[src/rtl/uart_pkg.sv]
// Shared definitions for the UART transmit path: default byte width and the
// feeder state encodings. States are gray-coded so every legal transition
// flips exactly one bit.
package uart_pkg;

  localparam int DEFAULT_DATA_WIDTH = 8;

  typedef enum logic [1:0] {
    IDLE  = 2'b00,
    ISSUE = 2'b01,
    GUARD = 2'b11,
    WAIT  = 2'b10
  } feeder_state_t;

endpackage

[src/rtl/uart_sync_fifo.sv]
// Synchronous FIFO that buffers producer bytes ahead of the transmitter.
// It tracks an explicit fill count, so full and empty are plain decodes of
// that count. A write to a full FIFO is dropped and latches a sticky
// overflow flag. The current head entry is always presented on rd_data, so
// the consumer can capture it in the same cycle that it pops.
module uart_sync_fifo
  import uart_pkg::*;
#(
  parameter  int DATA_WIDTH = DEFAULT_DATA_WIDTH,
  parameter  int DEPTH      = 8,
  localparam int ADDR_W     = $clog2(DEPTH)
) (
  input  logic                  clk,
  input  logic                  rst,
  input  logic                  wr_en,
  input  logic [DATA_WIDTH-1:0] wr_data,
  input  logic                  pop,
  input  logic                  ovf_clr,
  output logic [DATA_WIDTH-1:0] rd_data,
  output logic                  full,
  output logic                  empty,
  output logic [ADDR_W:0]       fill_count,
  output logic                  overflow
);

  localparam logic [ADDR_W:0] DEPTH_COUNT = (ADDR_W + 1)'(DEPTH);

  logic [DATA_WIDTH-1:0] mem [DEPTH];
  logic [ADDR_W-1:0]     wr_ptr;
  logic [ADDR_W-1:0]     rd_ptr;
  logic                  wr_accept;
  logic                  rd_accept;

  assign full      = (fill_count == DEPTH_COUNT);
  assign empty     = (fill_count == '0);
  assign wr_accept = wr_en && !full;
  assign rd_accept = pop && !empty;
  assign rd_data   = mem[rd_ptr];

  // Storage array; its contents are intentionally left untouched by reset.
  always_ff @(posedge clk) begin
    if (wr_accept) begin
      mem[wr_ptr] <= wr_data;
    end
  end

  // Pointers and occupancy; a simultaneous write and pop leaves the count unchanged.
  always_ff @(posedge clk or negedge rst) begin
    if (!rst) begin
      wr_ptr     <= '0;
      rd_ptr     <= '0;
      fill_count <= '0;
    end else begin
      if (wr_accept) begin
        wr_ptr <= wr_ptr + ADDR_W'(1);
      end
      if (rd_accept) begin
        rd_ptr <= rd_ptr + ADDR_W'(1);
      end
      case ({wr_accept, rd_accept})
        2'b10:   fill_count <= fill_count + (ADDR_W + 1)'(1);
        2'b01:   fill_count <= fill_count - (ADDR_W + 1)'(1);
        default: fill_count <= fill_count;
      endcase
    end
  end

  // Sticky overflow. A new drop wins over a clear that arrives in the same cycle.
  always_ff @(posedge clk or negedge rst) begin
    if (!rst) begin
      overflow <= 1'b0;
    end else if (wr_en && full) begin
      overflow <= 1'b1;
    end else if (ovf_clr) begin
      overflow <= 1'b0;
    end
  end

endmodule

[src/rtl/uart_tx_feeder.sv]
// Issue controller in front of the UART transmitter. It pulls one byte at a
// time from the local FIFO and presents it with a single-cycle tx_valid
// pulse. It then waits out one guard cycle so the transmitter can assert
// busy, and waits again until busy falls before it issues the next byte.
module uart_tx_feeder
  import uart_pkg::*;
#(
  parameter  int DATA_WIDTH = DEFAULT_DATA_WIDTH,
  parameter  int DEPTH      = 8,
  localparam int ADDR_W     = $clog2(DEPTH)
) (
  input  logic                  clk,
  input  logic                  rst,
  input  logic                  wr_en,
  input  logic [DATA_WIDTH-1:0] wr_data,
  output logic                  full,
  output logic                  empty,
  output logic [ADDR_W:0]       fill_count,
  output logic                  overflow,
  input  logic                  ovf_clr,
  input  logic                  busy,
  output logic [DATA_WIDTH-1:0] tx_data,
  output logic                  tx_valid
);

  feeder_state_t         state;
  logic                  pop;
  logic [DATA_WIDTH-1:0] head_data;

  assign pop = (state == IDLE) && !empty && !busy;

  uart_sync_fifo #(
    .DATA_WIDTH (DATA_WIDTH),
    .DEPTH      (DEPTH)
  ) u_fifo (
    .clk        (clk),
    .rst        (rst),
    .wr_en      (wr_en),
    .wr_data    (wr_data),
    .pop        (pop),
    .ovf_clr    (ovf_clr),
    .rd_data    (head_data),
    .full       (full),
    .empty      (empty),
    .fill_count (fill_count),
    .overflow   (overflow)
  );

  // Issue sequencing: capture the head byte, pulse valid, guard, then wait for busy to fall.
  always_ff @(posedge clk or negedge rst) begin
    if (!rst) begin
      state    <= IDLE;
      tx_valid <= 1'b0;
      tx_data  <= '0;
    end else begin
      case (state)
        IDLE: begin
          if (pop) begin
            tx_data  <= head_data;
            tx_valid <= 1'b1;
            state    <= ISSUE;
          end
        end
        ISSUE: begin
          tx_valid <= 1'b0;
          state    <= GUARD;
        end
        GUARD: begin
          state <= WAIT;
        end
        WAIT: begin
          if (!busy) begin
            state <= IDLE;
          end
        end
        default: begin
          tx_valid <= 1'b0;
          state    <= IDLE;
        end
      endcase
    end
  end

endmodule

[config.mk]
export PLATFORM = ihp-sg13g2
export DESIGN_NAME = uart_tx_feeder
export DESIGN_NICKNAME = d
export VERILOG_FILES = /design/src/rtl/uart_pkg.sv /design/src/rtl/uart_sync_fifo.sv /design/src/rtl/uart_tx_feeder.sv
export SDC_FILE = /design/constraint.sdc
export NUM_CORES = 1
export LEC_CHECK = 0
export BUFFER_PORTS_ARGS = -buffer_cell sg13g2_buf_2
export CORE_UTILIZATION = 53
export CTS_CLUSTER_DIAMETER = 50
export DETAILED_ROUTE_END_ITERATION = 10
export GPL_ROUTABILITY_DRIVEN = 0
export PLACE_DENSITY = 0.74
export SYNTH_ARGS = -nofsm -noshare
export SYNTH_HDL_FRONTEND = slang
export SYNTH_HIERARCHICAL = 1
export SYNTH_SLANG_ARGS = --single-unit
[constraint.sdc]
create_clock -name clk -period 2.9 [get_ports clk]
set_clock_uncertainty 0.1 [all_clocks]
set_input_delay 0.435 -clock clk [delete_from_list [all_inputs] [get_ports clk]]
set_output_delay 0.435 -clock clk [all_outputs]
set_load 0.01 [all_outputs]
# [Yosys cells after proc, flatten, opt, wreduce, memory -nomap -nowiden]
# Memories as Yosys holds them, arrays and structs flattened. A register that Yosys moved wholly into a read port is not among the register bits.
# Cells that the tools add are included.
[totals] mem_count=1 reg_bits=14 out_inout_bits=16 in_bits=13 ram_bits=64 wordCells=46
[mem_list] memory="u_fifo.mem" depth=8 width=8 rd=1 rd_ports_with_merged_regs=1 write_ports=1 line_no="uart_sync_fifo.sv:28" rtl="logic [DATA_WIDTH-1:0] mem [DEPTH];"
[op_classes] add_sub_neg=4 eq_ne=8 n_reduce_logical=17 n_mux=10
[ops] operator="one-hot mux 2 bit (4 select lines)" count=1
[ops] operator="one-hot mux 4 bit (2 select lines)" count=1
[ops] operator="adder 3 x 1 -> 3 bit, second input constant" count=2
[ops] operator="== test 2 bit, second input constant" count=3
[ops] operator="AND reduction 2 bit" count=3
[ops] operator="nonzero test 2 bit" count=3
[ops] operator="logical AND 1 bit" count=5
[ops] operator="two-way mux 1 bit" count=5
[ops] operator="adder 4 x 1 -> 4 bit, second input constant" count=1
[ops] operator="== test 2 x 1 -> 1 bit, second input constant" count=2
[ops] operator="== test 4 bit, second input constant" count=1
[ops] operator="zero test 1 bit" count=4
[ops] operator="zero test 4 bit" count=1
[ops] operator="two-way mux 2 bit" count=2
[ops] operator="subtractor 4 x 1 -> 4 bit, second input constant" count=1
[ops] operator="zero test 2 bit" count=1
[ops] operator="inequality test 2 x 1 -> 1 bit, second input constant" count=1
[ops] operator="inequality test 2 bit, second input constant" count=1
[ops] operator="one-hot mux 1 bit (2 select lines)" count=1

# [Depth between registers and ports, before layout]
# Gate-level depths: netlist of run 1.
[logic_depth] ltp_word=7 mapped_depth=7 mapped_depth_nobuf=6

# [By module]
# The synthesis of run 1 kept the hierarchy.
[modules_own_cells] mod="uart_sync_fifo" instances=1 seq_area_each_um2=3674.2 area_each_um2=6368.5 cells_per_inst=234
[modules_own_cells] mod="uart_tx_feeder" instances=1 seq_area_each_um2=538.9 area_each_um2=801.9 cells_per_inst=29

# [Least setup slack after synthesis of run 1]
# No wires, ideal clock.
[synth_timing] path_kind="reg-to-reg" start="reg u_fifo.fill_count[2]" end="reg u_fifo.fill_count[3]" path_buffers=1 path_stages_with_launch=8 arrival_time_ns=1.414 slack_ns=1.270 period_less_slack_ns=1.630 t_required_ns=2.684 setup_time_ns=0.116 path_cell_list="dfrbpq_1 nor4_1 nor4_2 buf_8 nor2b_1 nand3_1 mux2_1 and2_1"
[synth_between] elab_chain_cells=7 word_cells_on_any_way=14 classes_between="2 x add/sub; 3 x eq/ne; 1 x mux; 8 x reduce/logical"
[synth_lines] item="start, declared" line_no="uart_sync_fifo.sv:22" rtl="output logic [ADDR_W:0] fill_count,"
[synth_lines] item="start signal, assigned" line_no="uart_sync_fifo.sv:61" rtl="2'b10: fill_count <= fill_count + (ADDR_W + 1)'(1);"
[synth_lines] item="start signal, assigned" line_no="uart_sync_fifo.sv:62" rtl="2'b01: fill_count <= fill_count - (ADDR_W + 1)'(1);"
[synth_lines] item="start signal, assigned" line_no="uart_sync_fifo.sv:63" rtl="default: fill_count <= fill_count;"
[synth_lines] item="zero test 4 bit *" line_no="uart_sync_fifo.sv:35" rtl="assign empty = (fill_count == '0);"
[synth_lines] item="net empty" line_no="uart_tx_feeder.sv:17" rtl="output logic empty,"
[synth_lines] item="zero test 1 bit *" line_no="uart_tx_feeder.sv:30" rtl="assign pop = (state == IDLE) && !empty && !busy;"
[synth_lines] item="logical AND 1 bit * (2 in a row)" line_no="uart_tx_feeder.sv:30"
[synth_lines] item="net pop" line_no="uart_tx_feeder.sv:27" rtl="logic pop;"
[synth_lines] item="logical AND 1 bit *" line_no="uart_sync_fifo.sv:37" rtl="assign rd_accept = pop && !empty;"
[synth_lines] item="== test 2 x 1 -> 1 bit or == test 2 bit (tied branches)" line_no="uart_sync_fifo.sv:60" rtl="case ({wr_accept, rd_accept})"
[synth_lines] item="one-hot mux 4 bit (2 select lines) or nonzero test 2 bit (tied branches)"
# The timed path passes the listed nets; every way through them passes the cells marked *.
# A chain may end at the register's enable or synchronous reset.

# [Worst setup path in the final report of run 1]
[layout_timing] start="reg u_fifo.fill_count[2]" end="out empty"
[layout_between] elab_chain_cells=1
[layout_lines] item="zero test 4 bit" line_no="uart_sync_fifo.sv:35"
[layout_lines] item="end, declared" line_no="uart_tx_feeder.sv:17"
# No other way between the ends.

==> results of run 1 <==
power by group:
part           internal (mW)  switching, mW
Clock                  0.426          0.298
Combinational          0.805          0.437
Sequential              2.41          0.244
area by class of cell:
type	count	area (µm²)	share of cell area
Tie cell	64	464.5	0.05641
Timing Repair Buffer	44	370.1	0.04495
Sequential cell	86	4213	0.5117
Inverter	6	32.66	0.003967
Clock buffer	17	391.9	0.04760
Clock inverter	10	54.43	0.006611
Multi-Input combinational cell	156	2707	0.3288
worst paths after layout:
check,startpoint,to,cells after the start
max,u_fifo/fill_count[2]$_DFFE_PN0P_,empty,4
min,rst,tx_data[2]$_DFFE_PN0P_,1
max reg2reg,u_fifo/fill_count[2]$_DFFE_PN0P_,u_fifo/rd_ptr[2]$_DFFE_PN0P_,8
min reg2reg,tx_valid$_DFFE_PN0P_,tx_valid$_DFFE_PN0P_,2
max in group asynchronous,rst,u_fifo/rd_ptr[1]$_DFFE_PN0P_,3
min in group clk,ovf_clr,u_fifo/overflow$_DFFE_PN0P_,3
registers in the layout (all words and copies together), names as in the netlist:
name	cells
u_fifo/wr_ptr	3
tx_valid	1
u_fifo/rd_ptr	3
u_fifo/fill_count	4
state	2
u_fifo/overflow	1
u_fifo/mem	64
tx_data	8
routing by layer:
| layer | wire length [µm] | global-route usage | vias up |
|---|---|---|---|
| Metal2 | 5784 | 0.1711 | 976 |
| Metal5 | 0 | 0 | - |
| Metal4 | 144 | 0 | 0 |
| Metal1 | - | - | 1212 |
| Metal3 | 4740 | 0.1072 | 13 |
cells in the final DEF, fill, tap and decap left out, drive strengths merged:
master	Yosys	final
dfrbpq	86	86
mux2	81	81
tiehi	1	64
buf	14	61
inv	6	16
mux4	16	16
nand2	8	8
xnor2	6	6
a21oi	6	6
nor2b	5	5
a21o	4	4
nor2	4	4
nand2b	4	4
nand3	3	3
nand4	3	3
a22oi	2	2
and3	2	2
and2	2	2
o21ai	2	2
nor4	2	2
nor3	2	2
or2	1	1
or3	1	1
xor2	1	1
a221oi	1	1
cells by family (layout without fill, tap and decap cells):
family	after synthesis	count (layout)	synth area share
compound gates	15	15	0.02302
xor+xnor	7	7	0.01417
buf+inv	20	77	0.03391
flops	86	86	0.5876
mux	97	97	0.2900
other cells	1	64	0.001012
simple gates	37	37	0.05035
==> insert_results.sql, run 1 <==
INSERT INTO impl_metrics (metric_group, metric, value, unit) VALUES
('synth', 'portion_of_synthesized_cell_area_occupied_by_the_leading_cell_type', '0.5876', ''),
('placed_design', 'placedInstanceArea', '0.007787', 'mm²'),
('clock_tree', 'clock_network_latency_to_the_later_pin_of_the_worst_skew_pair', '0.33', 'ns'),
('worst_setup_path', 'critical_path_s_top_delay_family', 'buffers and inverters', ''),
('synth', 'synth.avg_cell_area', '27.26', 'µm²'),
('die', 'ioPinCount', '29', ''),
('worst_setup_path', 'cpPeakStageDelay', '0.25', 'ns'),
('synth', 'cell_type_contributing_the_most_total_cell_area_after_synthesis', 'dfrbpq_1', ''),
('synth', 'synthCells', '263', ''),
('sta', 'actual_transition_at_the_worst_max_transition_pin', '0.7806', 'ns'),
('sta', 'max_freq', '0.5688', 'GHz'),
('sta', 'fanout_violations', '1', ''),
('worst_hold_path', 'timing.hold.worst.class', 'in -> async', ''),
('status', 'violations', 'max-fanout violations', ''),
('sta', 'holdWs', '0.1930', 'ns'),
('power', 'vdd_drop_max', '6.128', 'mV'),
('sta', 'final-max-slew-violation-count', '0', ''),
('route', 'detailroute.via_count', '2201', ''),
('power', 'power_leakage', '358.6', 'nW'),
('placed_design', 'dp_worst_setup_slack', '0.9769', 'ns'),
('clock_tree', 'clk_pin_slew_worst_paths', '0.04', 'ns'),
('die', 'floorplan.initialDensity', '0.5466', ''),
('clock_tree', 'cts_tree', 'built', ''),
('clock_tree', 'holdBufCountCts', '0', ''),
('worst_setup_path', 'cp_data_arrival_time', '1.22', 'ns'),
('worst_setup_path', 'required', '2.37', 'ns'),
('layout', 'num-fill-cells', '635', ''),
('global_routing', 'grt_pass1_wl', '17130', 'µm'),
('sta', 'period_needed', '1.758', 'ns'),
('sta', 'slew-limit-headroom', '0.6887', ''),
('worst_setup_path', 'critical_path.n_buffers_inverters', '3', ''),
('layout', 'finish.net_count', '388', ''),
('worst_setup_path', 'crit_type', 'reg -> out', ''),
('die', 'tapcell.inserted', '0', ''),
('layout', 'fraction_of_layout_instances_using_a_drive_strength_above_1', '0.1332', ''),
('placed_design', 'place_inst', '356', ''),
('worst_setup_path', 'cp-start-kind', 'register', ''),
('worst_setup_path', 'worstPathMaxFanout', '8', ''),
('sta', 'post-route-worst-setup-slack', '1.142', 'ns'),
('synth', 'synthesis.area', '0.007171', 'mm²'),
('synth', 'synth_most_common_cell', 'dfrbpq_1', ''),
('synth', 'yosys_warnings', '4', ''),
('route', 'drt_iter0_markers', '117', ''),
('route', 'avgViaCountPerCell', '5.747', ''),
('clock_tree', 'tritoncts.num_buffers', '17', ''),
('worst_setup_path', 'worstSetupEndpointType', 'output port', ''),
('sta', 'min_period_over_period', '0.6062', ''),
('layout', 'layout.cell_area.non_filler', '0.008234', 'mm²'),
('clock_tree', 'clock_sink_count', '86', ''),
('route', 'routed_wl', '10670', 'µm'),
('sta', 'setup_tns', '0', 'ns'),
('die', 'num_rows', '30', ''),
('job', 'max-cap-violations', '0', ''),
('status', 'run_status', 'finished, violations left', ''),
('layout', 'antennaDiodeCount', '0', ''),
('global_routing', 'grt_use_total', '0.06768', ''),
('die', 'floorplan.core_area', '0.01312', 'mm²'),
('power', 'totalPowerFinal', '4.625', 'mW'),
('layout', 'final_core_util', '0.6277', ''),
('worst_setup_path', 'r2r_setup_slack', '1.18', 'ns'),
('synth', 'synth_cell_types', '32', ''),
('worst_setup_path', 'cp_common_cell', 'buf_1', ''),
('placed_design', 'post-dp-hpwl', '7572', 'µm'),
('sta', 'final-setup-viol-count', '0', ''),
('worst_setup_path', 'cpMaxStageDelayCell', 'nor4_1', ''),
('global_routing', 'antenna_found_initial', '0', ''),
('synth', 'ys_ff_latch', '86', ''),
('synth', 'synth_seq_area_share', '0.5876', ''),
('worst_setup_path', 'crit_chain', 'buf_1 > nor4_1 > buf_1 > buf_2', ''),
('clock_tree', 'cts_buffer_depth', '2', ''),
('die', 'die-width', '151.3', 'µm');
Power figures use the tool's default switching activity.
==> inputs of run 2 (changes only) <==
--- a/config.mk
+++ b/config.mk
@@ -10,7 +10,7 @@
 export CTS_CLUSTER_DIAMETER = 50
 export DETAILED_ROUTE_END_ITERATION = 10
 export GPL_ROUTABILITY_DRIVEN = 0
-export PLACE_DENSITY = 0.74
+export PLACE_DENSITY = 0.77
 export SYNTH_ARGS = -nofsm -noshare
 export SYNTH_HDL_FRONTEND = slang
 export SYNTH_HIERARCHICAL = 1
==> constraint.sdc (replaced) <==
create_clock -name clk -period 1.4 [get_ports clk]
set_clock_uncertainty 0.1 [all_clocks]
set_input_delay 0.21 -clock clk [delete_from_list [all_inputs] [get_ports clk]]
set_output_delay 0.21 -clock clk [all_outputs]
set_load 0.01 [all_outputs]
==> insert_results.sql, run 2 (synthesis gave the netlist of run 1 again) <==
INSERT INTO impl_metrics (metric_group, metric, value, unit) VALUES
('sta', 'period_needed', '1.305', 'ns'),
('worst_setup_path', 'critical_path.endpoint', 'empty', ''),
('layout', 'multi_input_area', '0.002722', 'mm²'),
('clock_tree', 'cts_buffer_depth', '2', ''),
('sta', 'fanout_violations', '1', ''),
('clock_tree', 'cts_max_level', '4', ''),
('die', 'fp.dieH', '151.3', 'µm'),
('clock_tree', 'clock_network_latency_to_the_later_pin_of_the_worst_skew_pair', '0.34', 'ns'),
('worst_hold_path', 'timing.hold.worst.class', 'in -> reg', ''),
('die', 'design.die.area', '0.02290', 'mm²'),
('die', 'num_rows', '30', ''),
('layout', 'layout.cell_area.non_filler', '0.008568', 'mm²'),
('die', 'floorplan.core_area', '0.01312', 'mm²'),
('layout', 'antennaDiodeCount', '0', ''),
('route', 'detailroute.via_count', '2366', ''),
('route', 'metal2Wirelength', '6084', 'µm'),
('sta', 'final-max-slew-violation-count', '0', ''),
('clock_tree', 'clk_pin_slew_worst_paths', '0.04', 'ns'),
('worst_setup_path', 'ff2ff_path_depth', '7', ''),
('power', 'power_leakage', '344.8', 'nW'),
('clock_tree', 'tritoncts.num_buffers', '17', ''),
('worst_hold_path', 'hold_depth', '2', ''),
('route', 'post_drt_wl_per_cell', '27.24', 'µm'),
('global_routing', 'vias_in_the_first_global_route', '2593', ''),
('worst_setup_path', 'crit-reg2reg-launch', 'u_fifo/fill_count[0]$_DFFE_PN0P_', ''),
('global_routing', 'antenna_found_initial', '0', ''),
('clock_tree', 'root_buffer', 'buf_4', ''),
('sta', 'final-hold-violation-count', '0', ''),
('layout', 'largest_register', 'u_fifo/mem', ''),
('placed_design', 'placedInstanceArea', '0.007949', 'mm²'),
('layout', 'final_core_util', '0.6531', ''),
('worst_setup_path', 'required', '1.09', 'ns'),
('layout', 'num-fill-cells', '595', ''),
('layout', 'flow.area_growth_from_synthesis', '19.48', '%'),
('power', 'comb_power_share', '0.277', ''),
('worst_setup_path', 'cp-start-kind', 'register', ''),
('clock_tree', 'cts_tree', 'built', ''),
('worst_setup_path', 'cp_data_arrival_time', '1.00', 'ns'),
('power', 'p_switching', '2.119', 'mW'),
('worst_setup_path', 'reg2reg_to', 'u_fifo/fill_count[3]$_DFFE_PN0P_', ''),
('status', 'run_status', 'finished, violations left', ''),
('layout', 'largest_register_ff_count', '64', ''),
('layout', 'seqCellArea', '0.004213', 'mm²'),
('sta', 'post-route-worst-setup-slack', '0.09464', 'ns'),
('die', 'floorplan.initialDensity', '0.5466', ''),
('global_routing', 'overflow', '0', ''),
('power', 'vdd_drop_max', '11.29', 'mV'),
('power', 'switching_portion_of_total_power', '0.2172', ''),
('layout', 'fraction_of_layout_instances_using_a_drive_strength_above_1', '0.1667', ''),
('die', 'tapcell.inserted', '0', ''),
('route', 'drt_iter0_markers', '122', ''),
('sta', 'slew-limit-headroom', '0.9065', ''),
('clock_tree', 'clock_sink_count', '86', ''),
('route', 'postRouteAntennaNets', '0', ''),
('placed_design', 'post-dp-hpwl', '8090', 'µm'),
('sta', 'min_period_over_period', '0.9324', ''),
('sta', 'final-setup-viol-count', '0', ''),
('layout', 'most-common-layout-cells', 'dfrbpq_1 (86), mux2_1 (81), tiehi (64)', ''),
('worst_setup_path', 'r2r_setup_slack', '0.11', 'ns'),
('global_routing', 'grt_pass1_wl', '17760', 'µm'),
('status', 'violations', 'max-fanout violations', ''),
('worst_setup_path', 'worstPathMaxFanout', '6', ''),
('route', 'routed_wl', '11110', 'µm'),
('sta', 'actual_transition_at_the_worst_max_transition_pin', '0.2344', 'ns'),
('global_routing', 'grt_start_max_net_pins', '17', ''),
('route', 'metal4_wirelength', '103', 'µm'),
('power', 'p_int', '7.637', 'mW'),
('layout', 'finish.net_count', '413', ''),
('worst_setup_path', 'worstSetupEndpointType', 'output port', ''),
('sta', 'grt_setup_unrepaired', 'no', ''),
('sta', 'max_freq', '0.7661', 'GHz'),
('worst_setup_path', 'crit_type', 'reg -> out', ''),
('layout', 'layout_top_registers', 'u_fifo/mem (64), tx_data (8), u_fifo/fill_count (4)', ''),
('layout', 'final_common_cell', 'dfrbpq_1', ''),
('die', 'ioPinCount', '29', ''),
('global_routing', 'grt_use_total', '0.07029', ''),
('die', 'die-width', '151.3', 'µm'),
('route', 'avgViaCountPerCell', '5.799', ''),
('placed_design', 'io_buffer_count', '28', ''),
('power', 'pwr-share-seq', '0.567', ''),
('route', 'drt_pre_antenna_iters', '4', ''),
('route', 'metal3RoutedLength', '4921', 'µm'),
('route', 'drt_drc_violations_left', '0', ''),
('power', 'pwr_density_cell', '1139', 'mW/mm²'),
('worst_setup_path', 'crit_path_start', 'u_fifo/fill_count[0]$_DFFE_PN0P_', ''),
('job', 'max-cap-violations', '0', ''),
('placed_design', 'dp_worst_setup_slack', '0.09917', 'ns'),
('sta', 'setup_tns', '0', 'ns'),
('power', 'clockPowerShare', '0.156', '');
-- run 2: changes by cell type in the layout (fill, tap and decap cells not counted), sizes merged --
cell and change:
buf +15, dlygate4sd3 +10
-- run 2: through the flow --
step	hold slack [ns]	cells	total power [mW]
final	0.01378	408	9.757
after global routing	0.004358	408	10.23
after CTS	0.001199	401	9.802
after detailed placement	0.1853	370	8.265
after global placement	0.1873	370	8.158
after floorplan	0.1706	326	7.550
-- run 2: final cells by class --
class / instances / area share
Multi-Input combinational cell: 156 / 0.3177
Tie cell: 64 / 0.05421
Inverter: 6 / 0.003812
Timing Repair Buffer: 69 / 0.08047
Clock inverter: 10 / 0.006353
Clock buffer: 17 / 0.04574
Sequential cell: 86 / 0.4917
-- run 2: worst min-delay path by stage --
stage                            startpoint                           end  slack (ns)
3_3_place_gp           tx_valid$_DFFE_PN0P_          tx_valid$_DFFE_PN0P_        0.19
6_report                         wr_data[1]    u_fifo/mem[5][1]$_DFFE_PP_        0.01
5_1_grt                          wr_data[1]    u_fifo/mem[5][1]$_DFFE_PP_       0.004
3_5_place_dp           tx_valid$_DFFE_PN0P_          tx_valid$_DFFE_PN0P_        0.19
4_1_cts                          wr_data[7]    u_fifo/mem[7][7]$_DFFE_PP_       0.001
2_1_floorplan  u_fifo/wr_ptr[0]$_DFFE_PN0P_  u_fifo/wr_ptr[0]$_DFFE_PN0P_        0.17
-- run 2: what timing repair did --
| action | in CTS | in global routing |
|---|---|---|
| setup endpoints to repair | 0 | 3 |
| setup buffers | 0 | 1 |
| endpoints found under the hold margin | 3 | 24 |
| resized for setup | 0 | 1 |
| hold buffers | 4 | 6 |
-- run 2: power by group through the flow --
stage	Clock, mW	Combinational, mW	Sequential, mW
5_1_grt	1.65	2.93	5.65
2_1_floorplan	0	2.15	5.40
3_5_place_dp	0	2.69	5.58
3_3_place_gp	0	2.61	5.54
6_report	1.52	2.70	5.53
4_1_cts	1.55	2.71	5.54
-- run 2: layer usage --
| layer | vias up | share of wire | track usage |
|---|---|---|---|
| Metal3 | 20 | 0.44 | 0.1104 |
| Metal2 | 1074 | 0.55 | 0.1790 |
| Metal1 | 1270 | - | - |
| Metal5 | - | 0.00036 | 0 |
| Metal4 | 2 | 0.0093 | 0 |
-- run 2: worst max-delay path, cell delays in order (launching register included) --
cell,delay (ns)
dfrbpq_1,0.22
nor4_2,0.19
buf_2,0.14
buf_2,0.09
